### src/rtl/rvga_mem_arbiter_pkg.sv
// rtl/rvga_mem_arbiter_pkg.sv - shared types for the imem/dmem memory arbiter
package rvga_mem_arbiter_pkg;

    typedef enum logic [1:0] {
        ARB_IDLE,
        ARB_REQ,
        ARB_WAIT
    } rvga_arb_state_e;

    typedef enum logic {
        OWNER_IMEM,
        OWNER_DMEM
    } rvga_mem_owner_e;

    localparam logic [3:0] RVGA_WMASK_ALL = 4'b1111;

    typedef struct packed {
        rvga_mem_owner_e owner;
        logic            we;
        logic [31:0]     addr;
        logic [31:0]     wdata;
        logic [3:0]      wmask;
    } rvga_arb_req_t;

    // Idle-bus value: a read with a full mask, so the reset state looks like a harmless fetch
    localparam rvga_arb_req_t ARB_REQ_RESET = '{
        owner: OWNER_IMEM,
        we:    1'b0,
        addr:  32'h0,
        wdata: 32'h0,
        wmask: RVGA_WMASK_ALL
    };

endpackage

### src/rtl/rvga_arb_req_reg.sv
// rtl/rvga_arb_req_reg.sv - capture register for the granted request fields
module rvga_arb_req_reg
    import rvga_mem_arbiter_pkg::*;
(
    input  logic          clk,
    input  logic          rst,
    input  logic          load,
    input  rvga_arb_req_t d,
    output rvga_arb_req_t q
);

    always_ff @(posedge clk or posedge rst) begin
        if (rst) begin
            q <= ARB_REQ_RESET;
        end else if (load) begin
            q <= d;
        end
    end

endmodule

### src/rtl/rvga_mem_arbiter.sv
// rtl/rvga_mem_arbiter.sv - one-in-flight arbiter sharing a single-ported memory between fetch and data
module rvga_mem_arbiter
    import rvga_mem_arbiter_pkg::*;
#(
    parameter int STARVE_LIMIT = 4
) (
    input  logic        clk_i,
    input  logic        rst_i,
    input  logic        imem_r_v_i,
    input  logic [31:0] imem_addr_i,
    output logic [31:0] imem_data_o,
    output logic        imem_resp_v_o,
    input  logic        dmem_r_v_i,
    input  logic        dmem_w_v_i,
    input  logic [31:0] dmem_addr_i,
    input  logic [31:0] dmem_data_i,
    input  logic [3:0]  dmem_wmask_i,
    output logic [31:0] dmem_data_o,
    output logic        dmem_resp_v_o,
    output logic        mem_req_v_o,
    output logic        mem_we_o,
    output logic [31:0] mem_addr_o,
    output logic [31:0] mem_wdata_o,
    output logic [3:0]  mem_wmask_o,
    input  logic        mem_ready_i,
    input  logic        mem_resp_v_i,
    input  logic [31:0] mem_rdata_i
);

    localparam int            CW         = $clog2(STARVE_LIMIT + 1);
    localparam logic [CW-1:0] STARVE_MAX = CW'(STARVE_LIMIT);

    rvga_arb_state_e state, state_next;
    logic [CW-1:0]   starve_cnt, starve_next;
    logic            dead, dead_next;
    logic            load;
    rvga_arb_req_t   req_d, req_q;
    logic            dmem_pend, imem_win, dmem_win, squash, resp_fire;

    assign dmem_pend = dmem_r_v_i | dmem_w_v_i;
    assign imem_win  = imem_r_v_i & (~dmem_pend | (starve_cnt == STARVE_MAX));
    assign dmem_win  = dmem_pend & ~imem_win;

    rvga_arb_req_reg u_req_reg (
        .clk  (clk_i),
        .rst  (rst_i),
        .load (load),
        .d    (req_d),
        .q    (req_q)
    );

    always_ff @(posedge clk_i or posedge rst_i) begin
        if (rst_i) begin
            state      <= ARB_IDLE;
            starve_cnt <= '0;
            dead       <= 1'b0;
        end else begin
            state      <= state_next;
            starve_cnt <= starve_next;
            dead       <= dead_next;
        end
    end

    always_comb begin
        state_next  = state;
        starve_next = starve_cnt;
        dead_next   = dead;
        load        = 1'b0;
        req_d       = ARB_REQ_RESET;

        // Load+store together is illegal; the store wins so memory never sees a half-formed read
        if (dmem_win) begin
            req_d.owner = OWNER_DMEM;
            req_d.we    = dmem_w_v_i;
            req_d.addr  = dmem_addr_i;
            req_d.wdata = dmem_w_v_i ? dmem_data_i : 32'h0;
            req_d.wmask = dmem_w_v_i ? dmem_wmask_i : RVGA_WMASK_ALL;
        end else begin
            req_d.owner = OWNER_IMEM;
            req_d.addr  = imem_addr_i;
        end

        case (state)
            ARB_IDLE: begin
                dead_next = 1'b0;
                // The dead cycle lets a requester drop or change its level request after a completion
                if (!dead && (imem_win || dmem_win)) begin
                    load       = 1'b1;
                    state_next = ARB_REQ;
                    if (dmem_win && imem_r_v_i) begin
                        if (starve_cnt != STARVE_MAX) begin
                            starve_next = starve_cnt + 1'b1;
                        end
                    end else begin
                        starve_next = '0;
                    end
                end
            end
            ARB_REQ: begin
                if (mem_ready_i) begin
                    state_next = ARB_WAIT;
                end
            end
            ARB_WAIT: begin
                if (mem_resp_v_i) begin
                    state_next = ARB_IDLE;
                    dead_next  = 1'b1;
                end
            end
            default: begin
                state_next = ARB_IDLE;
            end
        endcase
    end

    // A redirected or abandoned fetch completes at the memory but is hidden from the core
    assign squash    = ~imem_r_v_i | (imem_addr_i != req_q.addr);
    assign resp_fire = (state == ARB_WAIT) & mem_resp_v_i;

    assign imem_resp_v_o = resp_fire & (req_q.owner == OWNER_IMEM) & ~squash;
    assign dmem_resp_v_o = resp_fire & (req_q.owner == OWNER_DMEM);
    assign imem_data_o   = imem_resp_v_o ? mem_rdata_i : 32'h0;
    assign dmem_data_o   = dmem_resp_v_o ? mem_rdata_i : 32'h0;

    assign mem_req_v_o = (state == ARB_REQ);
    assign mem_we_o    = req_q.we;
    assign mem_addr_o  = req_q.addr;
    assign mem_wdata_o = req_q.wdata;
    assign mem_wmask_o = req_q.wmask;

endmodule

### config.mk
export PLATFORM = asap7
export DESIGN_NAME = rvga_mem_arbiter
export DESIGN_NICKNAME = d
export VERILOG_FILES = /design/src/rtl/rvga_mem_arbiter_pkg.sv /design/src/rtl/rvga_arb_req_reg.sv /design/src/rtl/rvga_mem_arbiter.sv
export SDC_FILE = /design/constraint.sdc
export NUM_CORES = 1
export LEC_CHECK = 0
export BUFFER_PORTS_ARGS = -buffer_cell BUFx2_ASAP7_75t_R
export CAP_MARGIN = 20
export CORE_ASPECT_RATIO = 0.7
export CORE_MARGIN = 1.5
export CORE_UTILIZATION = 27
export CORNER = TC
export CTS_BUF_LIST = BUFx4_ASAP7_75t_R
export DETAILED_ROUTE_END_ITERATION = 8
export SYNTH_ARGS = -nofsm -noshare
export SYNTH_HDL_FRONTEND = slang
export SYNTH_SLANG_ARGS = --single-unit
### constraint.sdc
# times in ps, capacitances in fF
create_clock -name clk_i -period 555 [get_ports clk_i]
set_input_delay 0 -clock clk_i [delete_from_list [all_inputs] [get_ports clk_i]]
set_output_delay 0 -clock clk_i [all_outputs]
set_load 0.5 [all_outputs]
==> summary.md <==
| Metric | Value |
|---|---|
| M2 Use GR | `16.5%` |
| Dpl hpwl | `1.94 mm` |
| WL final | `2.72 mm` |
| Total GRT Usage | `7.42%` |
| First-pass GRT wire length | `3.82 mm` |
| Top Usage Layer GRT | `M2` |
| Reg2reg path depth | `5` |
| H-tree depth | `3` |
| Pleak | `94.8 nW` |
| Yosys cell types | `32` |
| Area delta synth->final | `50.3%` |
| Final hold violations | `0` |
| Multi-input logic area | `39.8 µm²` |
| Design Power | `1.05 mW` |
| Most common cell after layout, fill and taps aside | `BUFx2` |
| Layout fillers | `1473` |
| Max cap viols | `0` |
| Share of layout cells above drive strength 1 | `68.2%` |
| IO Pins | `275` |
| Initial core utilization | `27.4%` |
| GR Layer Usage M4 | `2.51%` |
| Setup_tns | `0 ps` |
| Detail Route Antenna Nets | `0` |
| IO Port Bufs | `274` |
| Maximum vdd ir drop | `2.70 mV` |
| Diodes inserted | `0` |
| Clock sinks | `76` |
| CORE AREA | `295 µm²` |
| Dpl cells | `960` |
| Most frequent cells in the layout | `BUFx2 (562), AND2x2 (99), INVx1 (83)` |
| Synthesis-stage register bit count | `76` |
| Slew @ Worst Pin | `263 ps` |
| Post-CTS Setup Inserts | `0` |
| Arrival @ worst endpoint | `429 ps` |
| HP Class | `primary input to flop` |
| Worst Hold Path Cells | `4` |
| Placed instance area | `99.2 µm²` |
| CP required | `555 ps` |
| M3 Resource Use GR | `13.2%` |
| Dominant cell type by area after synthesis | `DFFASRHQNx1` |
| Post-CTS sizing | `0` |
| Crit Path Class | `flop to primary output` |
| Num CTS Buffers | `9` |
| FF+latch area | `28.8 µm²` |
| Number of hold buffers added after cts | `198` |
| Post-Syn Area | `80.9 µm²` |
| Yosys Warn Count | `1` |
| Die ar. | `414 µm²` |
| Area contributors post-synth | `DFFASRHQNx1 (36%), AND2x2 (11%), OA31x2 (8.9%), BUFx2 (8.7%), AND4x2 (5.0%)` |
| Remaining DRCs | `0` |
| Pwr dens | `8590 nW/µm²` |
| Clk buf depth | `2` |
| Count of non-filler cells in the finished layout | `1264` |
| RSZ-0062 raised after global routing | `false` |
| Drt first pass iters | `4` |
| Avg Cell Area, Syn | `0.132 µm²` |
| Fin nets | `1292` |
| Iter 0 DRT Violations | `142` |
| Gpl congestion | `0.551` |
| Status | `finished, final reports clean` |
| Vias in the first global route | `7027` |
| Fin area | `122 µm²` |
| Cell Rows | `53` |
| Worst setup EP type | `primary output` |
| Pins Over Slew Limit | `0` |
| Die width | `23.7 µm` |
| Final period util | `77.3%` |
| Yosys top cell area share | `35.6%` |
| Slew margin rel. | `17.7%` |
| FMAX | `2330 MHz` |
| Grt ovf | `0` |
| Share of flip-flops with an asynchronous set or reset after synthesis | `100%` |
| Setup Skew | `4.84 ps` |
| DR vias | `7853` |
| DR WL/cell | `2.15 µm` |
| Die height | `17.5 µm` |
| TritonCTS clock tree | `built` |
| CP Launch Type | `flop` |
| Largest net degree at the start of global routing | `57` |
| Worst hold slack | `4.29 ps` |
| Drt via density | `6.21` |
| Root Buffer | `BUFx4` |
| # setup viols final | `0` |
| Most used DFF post-synth | `DFFASRHQNx1` |
| Worst Path Max Fanout | `33` |
| Min Tclk post-route | `429 ps` |
| Gate Count Post-Synth | `613` |
| Worst skew pair latency | `67 ps` |
| Reg clk slew, reported paths | `26 ps` |
| Sequential area share after synthesis | `35.6%` |
[synthesized netlist by cell type, types with 2 or more instances]
library cell / instances
OR2x2: 4
AND4x1: 38
AND4x2: 35
AOI22x1: 7
NAND2x1: 41
AO22x2: 14
BUFx6f: 4
AO32x1: 2
XOR2x1: 4
OA31x2: 33
OA22x2: 4
AND2x2: 99
AO21x1: 6
AO22x1: 19
BUFx2: 97
NOR2x1: 2
OR3x1: 2
OA211x2: 4
INVx1: 84
XOR2x2: 12
AND3x1: 6
OAI21x1: 2
AND5x1: 2
BUFx3: 9
DFFASRHQNx1: 76
[critical path: stages, from the launching register on]
cell and delay (ps):
DFFASRHQNx1 76, OA22x2 29, AND4x1 29, AND4x1 125
AND4x2 71, BUFx2 20
[power by group]
group / total [mW] / switching, mW / internal, mW
logic: 0.621 / 0.271 / 0.350
registers: 0.326 / 0.0654 / 0.261
clock network: 0.0982 / 0.0639 / 0.0343
total: 1.05 / 0.400 / 0.645
[layer usage]
metal  wire [µm]  vias to the layer above
M7             0                        -
M6             0                        0
M5           248                        0
M4           207                      216
M3          1210                      475
M2          1050                     4175
M1             -                     2987
[sequential cells by signal, indices dropped and copies added (netlist names)]
signal	flops
state	2
dead	1
u_req_reg.q	70
starve_cnt	3
[final cells by class]
class	count	area share, %
well taps	106	2.54
multi-input cells	340	32.7
repair buffers	565	34.1
flip-flops and latches	76	23.7
inverters	85	3.08
clock inverters	7	0.431
clock buffers	9	0.755
tie cells	76	2.73
[worst paths after layout]
| path | start | to | slack [ps] |
|---|---|---|---|
| worst max-delay path | u_req_reg.q[62] | imem_data_o[30] | 126 |
| worst min-delay path | dmem_w_v_i | starve_cnt[2] | 4 |
| worst max register to register | starve_cnt[2] | u_req_reg.q[44] | 197 |
| worst min register to register | dead | dead | 58 |
| max in group asynchronous | rst_i | u_req_reg.q[1] | 408 |
| min in group asynchronous | rst_i | u_req_reg.q[16] | 12 |
[kinds of logic (layout without fill, tap and decap cells)]
family | count (synthesis) | in the layout | synth area share, %
AO/OA/AOI/OAI | 94 | 94 | 19.0
AND/OR/NAND/NOR | 229 | 229 | 26.8
other | 1 | 76 | 0.0540
buffers and inverters | 196 | 666 | 15.2
flip-flops | 76 | 76 | 35.6
XOR/XNOR | 17 | 17 | 3.44
[stage by stage]
stage / worst slack, ps / util [%]
6_report: 126 / 41.2
3_3_place_gp: 210 / 33.6
3_5_place_dp: 205 / 33.6
4_1_cts: 126 / 39.0
2_1_floorplan: 259 / -
5_1_grt: 107 / 41.2
Note: power is estimated with default switching activity, not from simulation.
